This run uses the IHP SG13G2 PDK with a modified .lib file. The gates' delay, capacitance and power values were changed, so the results differ from those of the original IHP SG13G2. The other PDK files (.lef, .gds, wire RC) are unchanged.

--- config.mk ---
export PLATFORM = ihp-sg13g2
export DESIGN_NAME = zle_merge2_flat
export DESIGN_NICKNAME = d
export VERILOG_FILES = /design/src/rtl/zle_pkg.sv /design/src/rtl/zle_merge2_if.sv /design/src/rtl/zle_obuf.sv /design/src/rtl/zle_merge2.sv /design/src/flat_wrapper.sv
export SDC_FILE = /design/constraint.sdc
export NUM_CORES = 1
export LEC_CHECK = 0
export BUFFER_PORTS_ARGS = -buffer_cell sg13g2_buf_2
export CAP_MARGIN = 10
export CORE_AREA = 35 35 98 101
export DETAILED_ROUTE_END_ITERATION = 10
export DIE_AREA = 0 0 133 136
export GPL_ROUTABILITY_DRIVEN = 0
export LIB_FILES = /design/modified/sg13g2_stdcell_typ_1p20V_25C.lib
export PLACE_DENSITY_LB_ADDON = 0.1
export SYNTH_ARGS = -nofsm -noshare
export SYNTH_HDL_FRONTEND = slang
export SYNTH_SLANG_ARGS = --single-unit
--- constraint.sdc ---
create_clock -name clock -period 1.2 [get_ports clock]
set_input_delay 0.12 -clock clock [delete_from_list [all_inputs] [get_ports clock]]
set_output_delay 0.12 -clock clock [all_outputs]
set_load 0.01 [all_outputs]
--- src/rtl/zle_pkg.sv ---
// Shared constants and types for the ZLE stream blocks.
package zle_pkg;

   localparam int ZLE_W = 4;

   localparam logic TAG_A = 1'b0;
   localparam logic TAG_B = 1'b1;

   typedef enum logic [1:0] {
      ST_IDLE  = 2'd0,
      ST_GNT_A = 2'd1,
      ST_GNT_B = 2'd2
   } zle_state_e;

endpackage

--- src/rtl/zle_merge2_if.sv ---
// Token channel bundle between two ZLE encoders, the merger and the shared downstream channel.
interface zle_merge2_if
   import zle_pkg::*;
#(
   parameter int W = ZLE_W
);

   logic [W-1:0] a_d;
   logic         a_v;
   logic         a_b;
   logic [W-1:0] b_d;
   logic         b_v;
   logic         b_b;
   logic [W:0]   o_d;
   logic         o_v;
   logic         o_b;

   // Environment side: encoders and downstream consumer.
   modport master (
      output a_d, a_v, b_d, b_v, o_b,
      input  a_b, b_b, o_d, o_v
   );

   // Merger side.
   modport slave (
      input  a_d, a_v, b_d, b_v, o_b,
      output a_b, b_b, o_d, o_v
   );

endinterface

--- src/rtl/zle_obuf.sv ---
// One-entry valid/backpressure register slice; may refill in the cycle it drains.
module zle_obuf
   import zle_pkg::*;
#(
   parameter int DW = ZLE_W + 1
) (
   input  logic          clock,
   input  logic          reset,
   input  logic [DW-1:0] in_d,
   input  logic          load,
   output logic [DW-1:0] o_d,
   output logic          o_v,
   input  logic          o_b,
   output logic          full,
   output logic          can_load
);

   logic          full_q;
   logic [DW-1:0] data_q;

   // NOTE: state registers use non-blocking assignments so every flop samples pre-edge values.
   always_ff @(posedge clock or negedge reset) begin
      if (!reset) begin
         full_q <= 1'b0;
         // NOTE: the data register is reset too, since o_d is visible and defined as zero after reset.
         data_q <= '0;
      end else begin
         if (load) begin
            full_q <= 1'b1;
            data_q <= in_d;
         end else if (full_q && !o_b) begin
            full_q <= 1'b0;
         end
      end
   end

   assign full     = full_q;
   assign o_v      = full_q;
   assign o_d      = data_q;
   assign can_load = !full_q || !o_b;

endmodule

--- src/rtl/zle_merge2.sv ---
// Round-robin burst merger of two ZLE token streams onto one tagged output channel.
module zle_merge2
   import zle_pkg::*;
#(
   parameter int W         = ZLE_W,
   parameter int MAX_BURST = 8,
   parameter int CW        = 4
) (
   input  logic        clock,
   input  logic        reset,
   zle_merge2_if.slave bus
);

   zle_state_e    state_q, state_d;
   logic [CW-1:0] cnt_q, cnt_d;
   logic          last_q, last_d;
   logic          load;
   logic          can_load;
   logic          full_unused;
   logic [W:0]    in_d;
   logic [W:0]    o_d;
   logic          o_v;
   logic          a_b, b_b;
   logic          burst_end;

   assign burst_end = (cnt_q == CW'(MAX_BURST - 1));

   always_ff @(posedge clock or negedge reset) begin
      if (!reset) begin
         state_q <= ST_IDLE;
         cnt_q   <= '0;
         last_q  <= TAG_B;
      end else begin
         state_q <= state_d;
         cnt_q   <= cnt_d;
         last_q  <= last_d;
      end
   end

   always_comb begin
      // NOTE: every output of this block gets a default first, so no path can infer a latch.
      state_d = state_q;
      cnt_d   = cnt_q;
      last_d  = last_q;
      load    = 1'b0;
      in_d    = {TAG_A, bus.a_d};
      a_b     = 1'b1;
      b_b     = 1'b1;

      case (state_q)
         ST_IDLE: begin
            cnt_d = '0;
            if (bus.a_v && bus.b_v) begin
               state_d = (last_q == TAG_A) ? ST_GNT_B : ST_GNT_A;
            end else if (bus.a_v) begin
               state_d = ST_GNT_A;
            end else if (bus.b_v) begin
               state_d = ST_GNT_B;
            end
         end

         ST_GNT_A: begin
            a_b = !can_load;
            if (bus.a_v && can_load) begin
               load = 1'b1;
               if (burst_end) begin
                  state_d = ST_IDLE;
                  last_d  = TAG_A;
                  cnt_d   = '0;
               end else begin
                  cnt_d = cnt_q + CW'(1);
               end
            end else if (!bus.a_v && bus.b_v) begin
               // Idle grant yields to a waiting peer without taking a token.
               state_d = ST_IDLE;
               last_d  = TAG_A;
            end
         end

         ST_GNT_B: begin
            b_b  = !can_load;
            in_d = {TAG_B, bus.b_d};
            if (bus.b_v && can_load) begin
               load = 1'b1;
               if (burst_end) begin
                  state_d = ST_IDLE;
                  last_d  = TAG_B;
                  cnt_d   = '0;
               end else begin
                  cnt_d = cnt_q + CW'(1);
               end
            end else if (!bus.b_v && bus.a_v) begin
               state_d = ST_IDLE;
               last_d  = TAG_B;
            end
         end

         default: begin
            state_d = ST_IDLE;
         end
      endcase
   end

   // full mirrors o_v here; the slice exposes it for other stream blocks.
   zle_obuf #(
      .DW(W + 1)
   ) u_obuf (
      .clock    (clock),
      .reset    (reset),
      .in_d     (in_d),
      .load     (load),
      .o_d      (o_d),
      .o_v      (o_v),
      .o_b      (bus.o_b),
      .full     (full_unused),
      .can_load (can_load)
   );

   assign bus.a_b = a_b;
   assign bus.b_b = b_b;
   assign bus.o_d = o_d;
   assign bus.o_v = o_v;

endmodule
--- src/flat_wrapper.sv ---
// flat-port wrapper written by rule: the top's interface ports become plain ports
module zle_merge2_flat import zle_pkg::*;
#(
   parameter int W         = ZLE_W,
   parameter int MAX_BURST = 8,
   parameter int CW        = 4
)
  (clock, reset, bus_a_d, bus_a_v, bus_b_d, bus_b_v, bus_o_b, bus_a_b, bus_b_b, bus_o_d, bus_o_v);
  zle_merge2_if #(.W(W)) bus_i ();
  input  logic clock;
  input  logic reset;
  input wire logic [$bits(bus_i.a_d)-1:0] bus_a_d;
  input wire logic [$bits(bus_i.a_v)-1:0] bus_a_v;
  input wire logic [$bits(bus_i.b_d)-1:0] bus_b_d;
  input wire logic [$bits(bus_i.b_v)-1:0] bus_b_v;
  input wire logic [$bits(bus_i.o_b)-1:0] bus_o_b;
  output wire logic [$bits(bus_i.a_b)-1:0] bus_a_b;
  output wire logic [$bits(bus_i.b_b)-1:0] bus_b_b;
  output wire logic [$bits(bus_i.o_d)-1:0] bus_o_d;
  output wire logic [$bits(bus_i.o_v)-1:0] bus_o_v;
  assign bus_i.a_d = bus_a_d;
  assign bus_i.a_v = bus_a_v;
  assign bus_i.b_d = bus_b_d;
  assign bus_i.b_v = bus_b_v;
  assign bus_i.o_b = bus_o_b;
  assign bus_a_b = bus_i.a_b;
  assign bus_b_b = bus_i.b_b;
  assign bus_o_d = bus_i.o_d;
  assign bus_o_v = bus_i.o_v;
  zle_merge2 #(.W(W), .MAX_BURST(MAX_BURST), .CW(CW)) u_core (.clock(clock), .reset(reset), .bus(bus_i));
endmodule
--- ihp-sg13g2_excerpts/config.mk ---
# Some lines of ihp-sg13g2/config.mk
# A value set with ?= is a default, which the design's own settings replace.
export DONT_USE_CELLS += \
sg13g2_lgcp_1 \
sg13g2_sighold \
sg13g2_slgcp_1 \
sg13g2_dfrbp_2
export CORE_MARGIN ?= 17.5
export PLACE_DENSITY ?= 0.65
export MIN_ROUTING_LAYER    ?= Metal2
export MAX_ROUTING_LAYER    ?= Metal5
--- ihp-sg13g2_excerpts/tech.lef ---
# Some lines of ihp-sg13g2/lef/sg13g2_tech.lef
LAYER Metal1
  TYPE ROUTING ;
  DIRECTION HORIZONTAL ;
  PITCH 0.42 ;
  WIDTH 0.16 ;
END Metal1
LAYER Metal2
  TYPE ROUTING ;
  DIRECTION VERTICAL ;
  PITCH 0.48 ;
  WIDTH 0.20 ;
END Metal2
LAYER Metal3
  TYPE ROUTING ;
  DIRECTION HORIZONTAL ;
  PITCH 0.42 ;
  WIDTH 0.20 ;
END Metal3
LAYER Metal4
  TYPE ROUTING ;
  DIRECTION VERTICAL ;
  PITCH 0.48 ;
  WIDTH 0.20 ;
END Metal4
LAYER Metal5
  TYPE ROUTING ;
  DIRECTION HORIZONTAL ;
  PITCH 0.42 ;
  WIDTH 0.20 ;
END Metal5
# Some lines of ihp-sg13g2/lef/sg13g2_stdcell.lef
SITE CoreSite
  CLASS CORE ;
  SIZE 0.48 BY 3.78 ;
END CoreSite
--- ihp-sg13g2_excerpts/setRC.tcl ---
# Some lines of ihp-sg13g2/setRC.tcl
# kohm/um and pF/um, for estimates until the routed wires are extracted.
set_layer_rc -layer Metal2 -resistance 2.53519E-03 -capacitance 1.69121E-04
set_layer_rc -layer Metal3 -resistance 1.54329E-03 -capacitance 1.82832E-04
set_layer_rc -layer Metal4 -resistance 6.31424E-04 -capacitance 1.66454E-04
set_layer_rc -layer Metal5 -resistance 6.84051E-04 -capacitance 8.57431E-05
set_wire_rc -signal -resistance 2.07259E-03 -capacitance 1.73072E-04
set_wire_rc -clock -resistance 2.48603E-03 -capacitance 1.44812E-04
--- ihp-sg13g2_excerpts/modified/cells.lib ---
/* Modified .lib (not the original IHP SG13G2 values) */
/* Excerpt of the modified library that the flow read. Cells: for some kinds of gate, the type with
   the most instances after synthesis of run 1. Some cells of the worst setup path after synthesis
   of run 1 are included. Some of that path's arcs have their delay table, with only the index
   points near the path's slews and loads. Where several tables fit an arc's edges, the slowest sets
   its delay; tables that set no delay on this path are left out. Further tables are examples, with
   their first few index points only. Other cells, attributes and tables are omitted. */
/* /design/modified/sg13g2_stdcell_typ_1p20V_25C.lib (modified) */
library (sg13g2_stdcell_typ_1p20V_25C) {
  delay_model : table_lookup;
  capacitive_load_unit (1,pf);
  leakage_power_unit : "1pW";
  time_unit : "1ns";
  voltage_unit : "1V";
  nom_voltage : 1.2;
  power_lut_template (POWER_7x7ds1) {
    variable_1 : input_transition_time;
    variable_2 : total_output_net_capacitance;
  }
  lu_table_template (TIMING_DELAY_7x7ds1) {
    variable_1 : input_net_transition;
    variable_2 : total_output_net_capacitance;
  }
  power_lut_template (passive_POWER_7x1ds1) {
    variable_1 : input_transition_time;
  }
  cell (sg13g2_a21oi_1) {
    area : 9.072;
    cell_leakage_power : 210.638;
    pin (Y) {
      direction : "output";
      function : "!((A1*A2)+B1)";
      max_capacitance : 0.3;
      timing () {
        related_pin : "A1";
        timing_sense : negative_unate;
        timing_type : combinational;
        cell_rise (TIMING_DELAY_7x7ds1) {
          index_1 ("0.0186, 0.0966, 0.174");
          index_2 ("0.001, 0.0234");
          values ( \
            "0.0436265, 0.166194", \
            "0.0675625, 0.196381", \
            "0.080665, 0.22176" \
          );
        }
      }
    }
    pin (A1) {
      direction : "input";
      capacitance : 0.00319476;
    }
    pin (A2) {
      direction : "input";
      capacitance : 0.00323246;
    }
    pin (B1) {
      direction : "input";
      capacitance : 0.00305099;
    }
  }
  cell (sg13g2_and2_1) {
    area : 9.072;
    cell_leakage_power : 327.512;
    pin (X) {
      direction : "output";
      function : "(A*B)";
      max_capacitance : 0.3;
      timing () {
        related_pin : "A";
        timing_sense : positive_unate;
        timing_type : combinational;
        cell_rise (TIMING_DELAY_7x7ds1) {
          index_1 ("0.0186, 0.0966, 0.174");
          index_2 ("0.001, 0.0234");
          values ( \
            "0.0417674, 0.0851017", \
            "0.0620469, 0.105994", \
            "0.0753549, 0.119823" \
          );
        }
      }
    }
    pin (A) {
      direction : "input";
      capacitance : 0.0031782;
    }
    pin (B) {
      direction : "input";
      capacitance : 0.00317015;
    }
  }
  cell (sg13g2_buf_8) {
    area : 23.5872;
    cell_leakage_power : 997.474;
    pin (X) {
      direction : "output";
      function : "A";
      max_capacitance : 2.4;
      timing () {
        related_pin : "A";
        timing_sense : positive_unate;
        timing_type : combinational;
        cell_rise (TIMING_DELAY_7x7ds1) {
          index_1 ("0.0186, 0.0966");
          index_2 ("0.001, 0.1872, 0.312");
          values ( \
            "0.0424615, 0.0978204, 0.131159", \
            "0.0711957, 0.127448, 0.160674" \
          );
        }
      }
      internal_power () {
        related_pin : "A";
        rise_power (POWER_7x7ds1) {
          index_1 ("0.0186, 0.0966, 0.174");
          index_2 ("0.001, 0.1872, 0.312");
          values ( \
            "0.0516684, 0.0575777, 0.0578766", \
            "0.0506506, 0.0547396, 0.0561534", \
            "0.0512866, 0.0538838, 0.0542066" \
          );
        }
      }
    }
    pin (A) {
      direction : "input";
      capacitance : 0.00916538;
    }
  }
  cell (sg13g2_dfrbpq_1) {
    area : 48.9888;
    cell_leakage_power : 1031.24;
    pin (Q) {
      direction : "output";
      function : "IQ";
      max_capacitance : 0.3;
      timing () {
        related_pin : "CLK";
        timing_sense : non_unate;
        timing_type : rising_edge;
        cell_rise (TIMING_DELAY_7x7ds1) {
          index_1 ("0.0186, 0.0966");
          index_2 ("0.001, 0.0234");
          values ( \
            "0.121923, 0.172814", \
            "0.151229, 0.202568" \
          );
        }
      }
    }
    pin (CLK) {
      direction : "input";
      capacitance : 0.0034898;
      internal_power () {
        rise_power (passive_POWER_7x1ds1) {
          index_1 ("0.0186, 0.0966");
          values ( \
            "0.0163493, 0.0157775" \
          );
        }
      }
    }
    pin (D) {
      direction : "input";
      capacitance : 0.00178872;
    }
    pin (RESET_B) {
      direction : "input";
      capacitance : 0.00640919;
    }
    ff (IQ,IQN) {
      clear : "RESET_B'";
      clocked_on : "CLK";
      next_state : "D";
    }
  }
  cell (sg13g2_inv_1) {
    area : 5.4432;
    cell_leakage_power : 116.556;
    pin (Y) {
      direction : "output";
      function : "!(A)";
      max_capacitance : 0.3;
      timing () {
        related_pin : "A";
        timing_sense : negative_unate;
        timing_type : combinational;
        cell_rise (TIMING_DELAY_7x7ds1) {
          index_1 ("0.0186, 0.0966, 0.174");
          index_2 ("0.001, 0.0234");
          values ( \
            "0.0133671, 0.055183", \
            "0.0258917, 0.0827964", \
            "0.0321485, 0.10467" \
          );
        }
      }
    }
    pin (A) {
      direction : "input";
      capacitance : 0.00249468;
    }
  }
  cell (sg13g2_mux2_1) {
    area : 18.144;
    cell_leakage_power : 339.948;
    pin (X) {
      direction : "output";
      function : "(!S*A0)+(S*A1)";
      max_capacitance : 0.3;
      timing () {
        related_pin : "A1";
        timing_sense : positive_unate;
        timing_type : combinational;
        cell_fall (TIMING_DELAY_7x7ds1) {
          index_1 ("0.0186, 0.0966, 0.174");
          index_2 ("0.001, 0.0234");
          values ( \
            "0.0795347, 0.14085", \
            "0.105514, 0.167638", \
            "0.125213, 0.189081" \
          );
        }
      }
      timing () {
        related_pin : "S";
        timing_sense : negative_unate;
        timing_type : combinational;
        when : "(A0 * !A1)";
        cell_fall (TIMING_DELAY_7x7ds1) {
          index_1 ("0.0186, 0.0966");
          index_2 ("0.001, 0.0234, 0.039");
          values ( \
            "0.113658, 0.167841, 0.197465", \
            "0.141033, 0.195158, 0.224882" \
          );
        }
      }
      internal_power () {
        related_pin : "S";
        rise_power (POWER_7x7ds1) {
          index_1 ("0.0186, 0.0966");
          index_2 ("0.001, 0.0234");
          values ( \
            "0.00862293, 0.0089845", \
            "0.00853616, 0.00887939" \
          );
        }
      }
    }
    pin (A0) {
      direction : "input";
      capacitance : 0.00239127;
    }
    pin (A1) {
      direction : "input";
      capacitance : 0.00248076;
    }
    pin (S) {
      direction : "input";
      capacitance : 0.00434327;
    }
  }
  cell (sg13g2_nand2b_1) {
    area : 9.072;
    cell_leakage_power : 195.499;
    pin (Y) {
      direction : "output";
      function : "!(!A_N*B)";
      max_capacitance : 0.3;
      timing () {
        related_pin : "A_N";
        timing_sense : positive_unate;
        timing_type : combinational;
        cell_rise (TIMING_DELAY_7x7ds1) {
          index_1 ("0.0186, 0.0966");
          index_2 ("0.001, 0.0234, 0.039");
          values ( \
            "0.0281285, 0.063484, 0.0869854", \
            "0.0461382, 0.0818019, 0.105404" \
          );
        }
      }
    }
    pin (A_N) {
      direction : "input";
      capacitance : 0.00269062;
    }
    pin (B) {
      direction : "input";
      capacitance : 0.00363044;
    }
  }
  cell (sg13g2_nor2b_1) {
    area : 9.072;
    cell_leakage_power : 224.044;
    pin (Y) {
      direction : "output";
      function : "!(A+!B_N)";
      max_capacitance : 0.3;
    }
    pin (A) {
      direction : "input";
      capacitance : 0.00248496;
    }
    pin (B_N) {
      direction : "input";
      capacitance : 0.00192604;
    }
  }
  cell (sg13g2_nor2b_2) {
    area : 12.7008;
    pin (Y) {
      direction : "output";
      function : "!(A+!B_N)";
      max_capacitance : 0.6;
      timing () {
        related_pin : "B_N";
        timing_sense : positive_unate;
        timing_type : combinational;
        cell_rise (TIMING_DELAY_7x7ds1) {
          index_1 ("0.0186, 0.0966");
          index_2 ("0.001, 0.0468, 0.078");
          values ( \
            "0.0604891, 0.164766, 0.233911", \
            "0.0897697, 0.194138, 0.263502" \
          );
        }
      }
    }
    pin (A) {
      direction : "input";
      capacitance : 0.0048209;
    }
    pin (B_N) {
      direction : "input";
      capacitance : 0.0022784;
    }
  }
  cell (sg13g2_o21ai_1) {
    area : 9.072;
    cell_leakage_power : 267.21;
    pin (Y) {
      direction : "output";
      function : "!((A1+A2)*B1)";
      max_capacitance : 0.3;
      timing () {
        related_pin : "A1";
        timing_sense : negative_unate;
        timing_type : combinational;
        cell_rise (TIMING_DELAY_7x7ds1) {
          index_1 ("0.0186, 0.0966");
          index_2 ("0.001, 0.0234, 0.039");
          values ( \
            "0.046789, 0.156539, 0.231689", \
            "0.0667438, 0.179222, 0.25457" \
          );
        }
      }
    }
    pin (A1) {
      direction : "input";
      capacitance : 0.00310183;
    }
    pin (A2) {
      direction : "input";
      capacitance : 0.00307335;
    }
    pin (B1) {
      direction : "input";
      capacitance : 0.00295286;
    }
  }
  cell (sg13g2_or2_1) {
    area : 9.072;
    cell_leakage_power : 199.917;
    pin (X) {
      direction : "output";
      function : "(A+B)";
      max_capacitance : 0.3;
      timing () {
        related_pin : "A";
        timing_sense : positive_unate;
        timing_type : combinational;
        cell_rise (TIMING_DELAY_7x7ds1) {
          index_1 ("0.0186, 0.0966");
          index_2 ("0.001, 0.0234, 0.039");
          values ( \
            "0.045657, 0.0990962, 0.134277", \
            "0.0757596, 0.129623, 0.164846" \
          );
        }
      }
    }
    pin (A) {
      direction : "input";
      capacitance : 0.00227125;
    }
    pin (B) {
      direction : "input";
      capacitance : 0.00211335;
    }
  }
}
Results with the modified .lib:
* Use of the excerpt's cells after synthesis of run 1
** Instances and area
- dfrbpq_1 :: number 13, area 636.9 µm²
- mux2_1 :: number 8, area 145.2 µm²
- a21oi_1 :: number 7, area 63.5 µm²
- nand2b_1 :: number 7, area 63.5 µm²
- and2_1 :: number 5, area 45.4 µm²
- buf_8 :: number 4, area 94.3 µm²
- o21ai_1 :: number 4, area 36.3 µm²
- nor2b_1 :: number 3, area 27.2 µm²
- nor2b_2 :: number 1, area 12.7 µm²
- or2_1 :: number 1, area 9.1 µm²
- inv_1 :: number 1, area 5.4 µm²
- types not in the excerpt (11) :: number 26, area 259.5 µm²
- total :: number 80, area 1398.9 µm²

* Cell delays on the worst setup path before layout of run 1
OpenSTA, ideal clock, no wires.
** Start of the path
- Path kind :: register to register
- Clock arrival at the launching flip-flop :: 0.0000 ns
** Arc by arc
- dfrbpq_1 :: timing arc CLK -> Q, transitions rise -> rise, input transition 0.0000 ns, output load 0.0157 pF, cell delay 0.1483 ns
- buf_8 :: timing arc A -> X, transitions rise -> rise, input transition 0.0574 ns, output load 0.0292 pF, cell delay 0.0652 ns
- nor2b_2 :: timing arc B_N -> Y, transitions rise -> rise, input transition 0.0226 ns, output load 0.0248 pF, cell delay 0.1160 ns
- mux2_1 :: timing arc S -> X, transitions rise -> fall, input transition 0.0914 ns, output load 0.0024 pF, cell delay 0.1427 ns
- mux2_1 :: timing arc A1 -> X, transitions fall -> fall, input transition 0.0272 ns, output load 0.0018 pF, cell delay 0.0846 ns
** End of the path
- Arrival :: 0.5568 ns
- Data required time :: 1.1064 ns
- Slack :: 0.5496 ns

Results with the modified .lib:
==> results of run 1 <==
## logic make-up after synthesis
kind of cell,count (synthesis)
AO/OA/AOI/OAI,14
buffers and inverters,5
flip-flops,13
multiplexers,8
AND/OR/NAND/NOR,40
## per-layer routing
metal   track usage [%]  wire [um]  vias up
Metal1                -          -      339
Metal2             4.94       1440      270
Metal3             3.97       1410        0
Metal4                0          0        0
Metal5                0          0        -
## placed cells by master, fill, tap and decap left out, types with 2 or more instances in the layout
| cell type | n |
|---|---|
| a21oi_1 | 7 |
| and2_1 | 5 |
| buf_1 | 5 |
| buf_2 | 23 |
| dfrbpq_1 | 13 |
| mux2_1 | 8 |
| nand2_1 | 7 |
| nand2b_1 | 7 |
| nand3_1 | 6 |
| nand3b_1 | 4 |
| nand4_1 | 2 |
| nor2b_1 | 3 |
| o21ai_1 | 4 |
## synthesized netlist by cell type
cell	instances
a21o_1	1
dfrbpq_1	13
a21oi_1	7
buf_8	4
and3_1	1
a21oi_2	1
nor2_2	1
nor3_1	1
nor2_1	1
nand4_1	2
or2_1	1
nor2b_2	1
nand2_1	7
mux2_1	8
and2_1	5
o21ai_1	4
nand2b_1	7
nand3b_1	4
inv_1	1
nor2b_1	3
nand3_1	6
a221oi_1	1
## through the flow
step / instance area [um^2] / hold WS, ns / setup slack, ns
final: 1560 / 0.157 / 0.435
after global routing: 1560 / 0.144 / 0.376
after CTS: 1560 / 0.148 / 0.426
after detailed placement: 1520 / 0.196 / 0.450
after global placement: 1520 / 0.194 / 0.443
after floorplan: 1400 / 0.188 / 0.550
## critical path: stages, from the launching register on
cell and delay [ns]:
dfrbpq_1 0.20, buf_1 0.11, nand3b_1 0.07, a221oi_1 0.19
o21ai_1 0.07, o21ai_1 0.03
## power groups by stage
stage | combinational [mW] | clock, mW | sequential (mW)
2_1_floorplan | 0.472 | 0 | 1.30
3_3_place_gp | 0.637 | 0 | 1.30
3_5_place_dp | 0.633 | 0 | 1.30
4_1_cts | 0.639 | 0.227 | 1.28
5_1_grt | 0.687 | 0.241 | 1.30
6_report | 0.620 | 0.216 | 1.28
## area by class of cell
type / instances / area, um^2 / share of cell area (%)
multi-input cells: 62 / 662 / 42.3
flip-flops and latches: 13 / 637 / 40.7
repair buffers: 25 / 218 / 13.9
clock buffers: 4 / 41.7 / 2.67
inverters: 1 / 5.44 / 0.348
## worst min-delay path by stage
stage                    start              end  slack, ns  cells after the start
3_3_place_gp   u_core.cnt_q[3]  u_core.cnt_q[3]       0.19                      1
5_1_grt                  reset  u_core.cnt_q[1]       0.14                      1
4_1_cts                  reset  u_core.cnt_q[1]       0.15                      1
2_1_floorplan  u_core.cnt_q[3]  u_core.cnt_q[3]       0.19                      1
3_5_place_dp   u_core.cnt_q[3]  u_core.cnt_q[3]       0.20                      1
6_report                 reset  u_core.cnt_q[1]       0.16                      1
## state kept, by name, summed over array words and instances (netlist names)
signal / flops
u_core.last_q: 1
u_core.cnt_q: 4
u_core.u_obuf.full: 1
u_core.u_obuf.o_d: 5
u_core.state_q: 2
==> flow_summary.json, run 1 <==
{
  "numCtsBuffers": 3,
  "required_ns": 1.24,
  "power.density_mw_per_mm2": 1350,
  "cp_data_arrival_time_ns": 0.80,
  "floorplan.die.height_um": 136,
  "detailedRoute.firstIterationViolations": 12,
  "cts.reportedPaths.clkPinSlew_ns": 0.07,
  "worst_setup_skew_after_layout_ns": 0.00354,
  "route.final.wire_length_um": 2850,
  "total_die_area_mm2": 0.0181,
  "area.growth.synth_to_final_pct": 11.8,
  "power.share.sequential_pct": 60.5,
  "xor_xnor_share_of_the_synthesized_area_pct": 0,
  "run_status": "finished, final reports clean",
  "yosysWarnings": 1,
  "grt_pass1_wl_um": 4320,
  "die_w_um": 133,
  "clk_path_buf_depth": 2,
  "critPathCaptureType": "flip-flop",
  "placementRows": 16,
  "pin_count": 21,
  "maxCapViolCount": 0,
  "clock_tree.htree_level_count": 1,
  "grt_antenna_before_repair": 0,
  "ctsHoldBuffers": 0,
  "max_clock_freq_ghz": 1.31,
  "crit_start": "u_core.state_q[1]",
  "placeableCoreArea_mm2": 0.00380,
  "reg2reg_slack_ns": 0.43,
  "avgSynthCellArea_um2": 17.5,
  "n_tap_cell": 0,
  "mappedNetlistArea_mm2": 0.00140,
  "dr.pass1.iters": 3,
  "synth.mux.area_fraction_pct": 10.4,
  "remaining_drc_errors": 0,
  "hold_violations": 0,
  "synth.distinct_cells": 22,
  "crit_path_start_kind": "flip-flop",
  "post_cts.repair.setup_buffers": 0,
  "first_global_vias": 636,
  "drv_slew": 0,
  "synth.top_cells.by_area": "dfrbpq_1 (46%), mux2_1 (10%), buf_8 (6.7%)",
  "final_cells": 105,
  "pins_over_their_fanout_limit": 0,
  "synth-simple-area-share_pct": 26.8,
  "switching_share_pct": 21.5,
  "max-slew-margin-rel_pct": 91.5,
  "reg2reg_to": "u_core.last_q",
  "share_of_post_route_cells_with_drive_strength_above_1_pct": 25.7,
  "final.period_utilization_pct": 63.8,
  "finalPower_mw": 2.12,
  "clkLatencyLatePin_ns": 0.14,
  "cts.root.buffer_cell": "buf_2",
  "timing.critical_path.fanout_max": 7,
  "critPathCapture": "u_core.last_q",
  "synth-seq-area-share_pct": 45.5,
  "post-route-min-period_ns": 0.765,
  "ir_worst_vdd_mv": 17.1,
  "synth_compound_area_share_pct": 10.1,
  "syn-instance-count": 80,
  "start_util_pct": 36.8,
  "synth_largest_type_area_fraction_pct": 45.5,
  "route.vias.total": 609,
  "fin_util_pct": 41.1,
  "port_buf_inserts": 20,
  "setup_viol_count_final": 0,
  "grt_max_degree": 9,
  "clock_power_share_pct": 10.2,
  "synthesis.nets": 93,
  "grt_setup_unrepaired": "false",
  "worst_r2r_path_depth": 5,
  "grt_use_total_pct": 2.20,
  "cts_resized": 0,
  "power.static_leakage_nw": 317,
  "overflow": 0,
  "min-delay-path-class": "input port to async pin",
  "cts.sink_count": 13,
  "wl_cell_um": 27.1,
  "synthesized_flop_and_latch_total": 13,
  "filler_cell_count": 263,
  "final_nets": 119,
  "antenna_left": 0,
  "tritoncts": "done",
  "synth_comb_area_leader": "simple AND/OR/NAND/NOR gates",
  "dpl.hpwl_um": 2380,
  "timing.setup.critical_path_class": "flip-flop to flip-flop",
  "yosysTopAreaCell": "dfrbpq_1",
  "setup_total_negative_slack_ns": 0,
  "power_switching_uw": 456,
  "vias_per_cell": 5.80,
  "intPower_mw": 1.66,
  "antenna-diode-count": 0,
  "comb_power_share_pct": 29.3,
  "worst_pin_slew_ns": 0.213,
  "dpl.cell_count": 101,
  "r2r_start": "u_core.state_q[1]"
}
(Power assumes the default switching activity.)
==> run 2, diff against run 1 <==
--- a/config.mk
+++ b/config.mk
@@ -5,6 +5,7 @@
 export SDC_FILE = /design/constraint.sdc
 export NUM_CORES = 1
 export LEC_CHECK = 0
+export ABC_AREA = 1
 export BUFFER_PORTS_ARGS = -buffer_cell sg13g2_buf_2
 export CAP_MARGIN = 10
 export CORE_AREA = 35 35 98 101
==> constraint.sdc (replaced) <==
create_clock -name clock -period 0.8 [get_ports clock]
set_input_delay 0.08 -clock clock [delete_from_list [all_inputs] [get_ports clock]]
set_output_delay 0.08 -clock clock [all_outputs]
set_load 0.01 [all_outputs]
Results with the modified .lib:
==> flow_summary.json, run 2 <==
{
  "ir_worst_vdd_mv": 11.3,
  "cp_data_arrival_time_ns": 0.71,
  "detailedRoute.firstIterationViolations": 30,
  "crit_path_start_kind": "flip-flop",
  "setup_total_negative_slack_ns": 0,
  "timing.setup.critical_path_class": "flip-flop to flip-flop",
  "area.growth.synth_to_final_pct": 16.5,
  "finish.instance_area_mm2": 0.00158,
  "grt_setup_unrepaired": "false",
  "synth-seq-area-share_pct": 47.1,
  "n_tap_cell": 0,
  "critPathSlowestCell": "dfrbpq_1",
  "largest_register_ffs": 5,
  "vias_per_cell": 5.38,
  "critical_path.top_delay_family": "flip-flops",
  "numCtsBuffers": 3,
  "synthesized_flop_and_latch_total": 13,
  "synth_largest_type_area_fraction_pct": 47.1,
  "placeableCoreArea_mm2": 0.00380,
  "synthesis.nets": 110,
  "min-delay-path-class": "input port to flip-flop",
  "power.static_leakage_nw": 319,
  "dominantRegCellSynth": "dfrbpq_1",
  "register_area_um2": 637,
  "post-route-min-period_ns": 0.652,
  "dpl-instance-area_mm2": 0.00153,
  "first_global_vias": 685,
  "final.period_utilization_pct": 81.5,
  "grt_antenna_before_repair": 0,
  "grt_use_total_pct": 2.26,
  "maxCapViolCount": 0,
  "overflow": 0,
  "final_nets": 137,
  "share_of_post_route_cells_with_drive_strength_above_1_pct": 29.3,
  "cts.sink_count": 13,
  "grt.metal3_usage_pct": 4.05,
  "grt-busiest-layer": "Metal2",
  "multiInputGateArea_um2": 613,
  "setup_viol_count_final": 0,
  "wl_cell_um": 22.7,
  "grt_max_degree": 9,
  "run_status": "finished, final reports clean",
  "cts.reportedPaths.clkPinSlew_ns": 0.06,
  "avgSynthCellArea_um2": 14.0,
  "synth.top_cells.by_area": "dfrbpq_1 (47%), nand2_1 (16%), o21ai_1 (10%)",
  "floorplan.die.height_um": 136,
  "critPathCaptureType": "flip-flop",
  "gr_metal2_demand_resource_pct": 5.10,
  "placementRows": 16,
  "clkLatencyLatePin_ns": 0.13,
  "critPathBufInv": 3,
  "timing.critical_path.fanout_max": 8,
  "route.vias.total": 662,
  "grt_pass1_wl_um": 4440,
  "ctsHoldBuffers": 0,
  "antenna-diode-count": 0,
  "hold_violations": 0,
  "filler_cell_count": 258,
  "remaining_drc_errors": 0,
  "dpl.hpwl_um": 2360,
  "commonest_cells_after_routing_fill_and_taps_aside": "nand2_1 (29), buf_2 (24), o21ai_1 (15)",
  "worstPathCellList": "nand2b_2 -> buf_1 -> nand2_2 -> nand2_1 -> inv_2 -> o21ai_1 -> inv_1",
  "tritoncts": "done",
  "dr.pass1.iters": 4,
  "syn-instance-count": 97,
  "pin_count": 21,
  "drv_slew": 0,
  "synthMostInstantiatedCell": "nand2_1",
  "max-slew-margin-rel_pct": 94.1,
  "antenna_left": 0,
  "clk_path_buf_depth": 2,
  "route.final.wire_length_um": 2790,
  "power.density_mw_per_mm2": 2150,
  "pins_over_their_fanout_limit": 0,
  "cts_resized": 0,
  "yosysTopAreaCell": "dfrbpq_1",
  "max_clock_freq_ghz": 1.53,
  "synth_common_cells": "nand2_1 (29), o21ai_1 (15), dfrbpq_1 (13)",
  "start_util_pct": 35.6,
  "worst_pin_slew_ns": 0.148,
  "die_w_um": 133,
  "yosysWarnings": 1,
  "required_ns": 0.86,
  "cp_slowest_stage_delay_ns": 0.18,
  "total_die_area_mm2": 0.0181,
  "post_cts.repair.setup_buffers": 0,
  "worst_setup_skew_after_layout_ns": 0.00167,
  "use_metal4_pct": 0,
  "clock_tree.htree_level_count": 1,
  "mappedNetlistArea_mm2": 0.00135,
  "cts.root.buffer_cell": "buf_2",
  "final.hold.worst_slack_ns": 0.0701,
  "layout.cells.most_common": "nand2_1",
  "port_buf_inserts": 20,
  "synth.distinct_cells": 16
}
## run 2: changes by cell type after synthesis, sizes merged, moves of 2 or more
cell,change
nor2,+2
buf,-3
nand2,+26
nand3b,-4
mux2,-8
nor2b,-3
and2,-5
nand2b,+2
o21ai,+11
inv,+11
nand4,-2
a21oi,-8
## run 2: cells by family after synthesis
kind of cell	share of synthesized area [%]
buffers and inverters	7.64
flip-flops	47.1
XOR/XNOR	1.07
AO/OA/AOI/OAI	11.0
AND/OR/NAND/NOR	33.2
## run 2: power by group
part | internal [mW] | switching (mW)
Clock | 0.169 | 0.151
Combinational | 0.492 | 0.585
Sequential | 1.87 | 0.125
Total | 2.53 | 0.861
## run 2: through the flow
stage	std cells	utilization, %	setup slack (ns)	power [mW]
6_report	123	41.5	0.148	3.39
5_1_grt	123	41.5	0.0902	3.61
3_3_place_gp	119	40.4	0.162	3.12
4_1_cts	123	41.5	0.138	3.44
3_5_place_dp	119	40.4	0.149	3.13
2_1_floorplan	97	-	0.290	2.78
## run 2: metal layers
layer	vias to the layer above	routed length [um]
Metal5	-	0
Metal4	0	29
Metal3	8	1290
Metal2	288	1470
Metal1	366	-
## run 2: cell type report
| type | instances | share of cell area, % |
|---|---|---|
| flip-flops and latches | 13 | 40.4 |
| multi-input cells | 71 | 38.9 |
| repair buffers | 23 | 13.0 |
| inverters | 12 | 5.06 |
| clock buffers | 4 | 2.65 |
## run 2: path summary, 6_finish.rpt
check / endpoint / start / slack (ns) / cells after the start
worst max-delay path: u_core.cnt_q[3] / u_core.state_q[0] / 0.15 / 7
worst min-delay path: u_core.u_obuf.full / bus_o_b / 0.07 / 3
worst max register to register: u_core.cnt_q[3] / u_core.state_q[0] / 0.15 / 7
worst min register to register: u_core.cnt_q[3] / u_core.cnt_q[3] / 0.21 / 2
max in group asynchronous: u_core.u_obuf.full / reset / 0.52 / 2
min in group asynchronous: u_core.cnt_q[0] / reset / 0.13 / 1
## run 2: worst register-to-register path, delay by kind of cell (launching register included)
family / cells / stage delay, ns
AO/OA/AOI/OAI: 1 / 0.06
buffers and inverters: 3 / 0.18
flip-flops: 1 / 0.18
AND/OR/NAND/NOR: 3 / 0.16
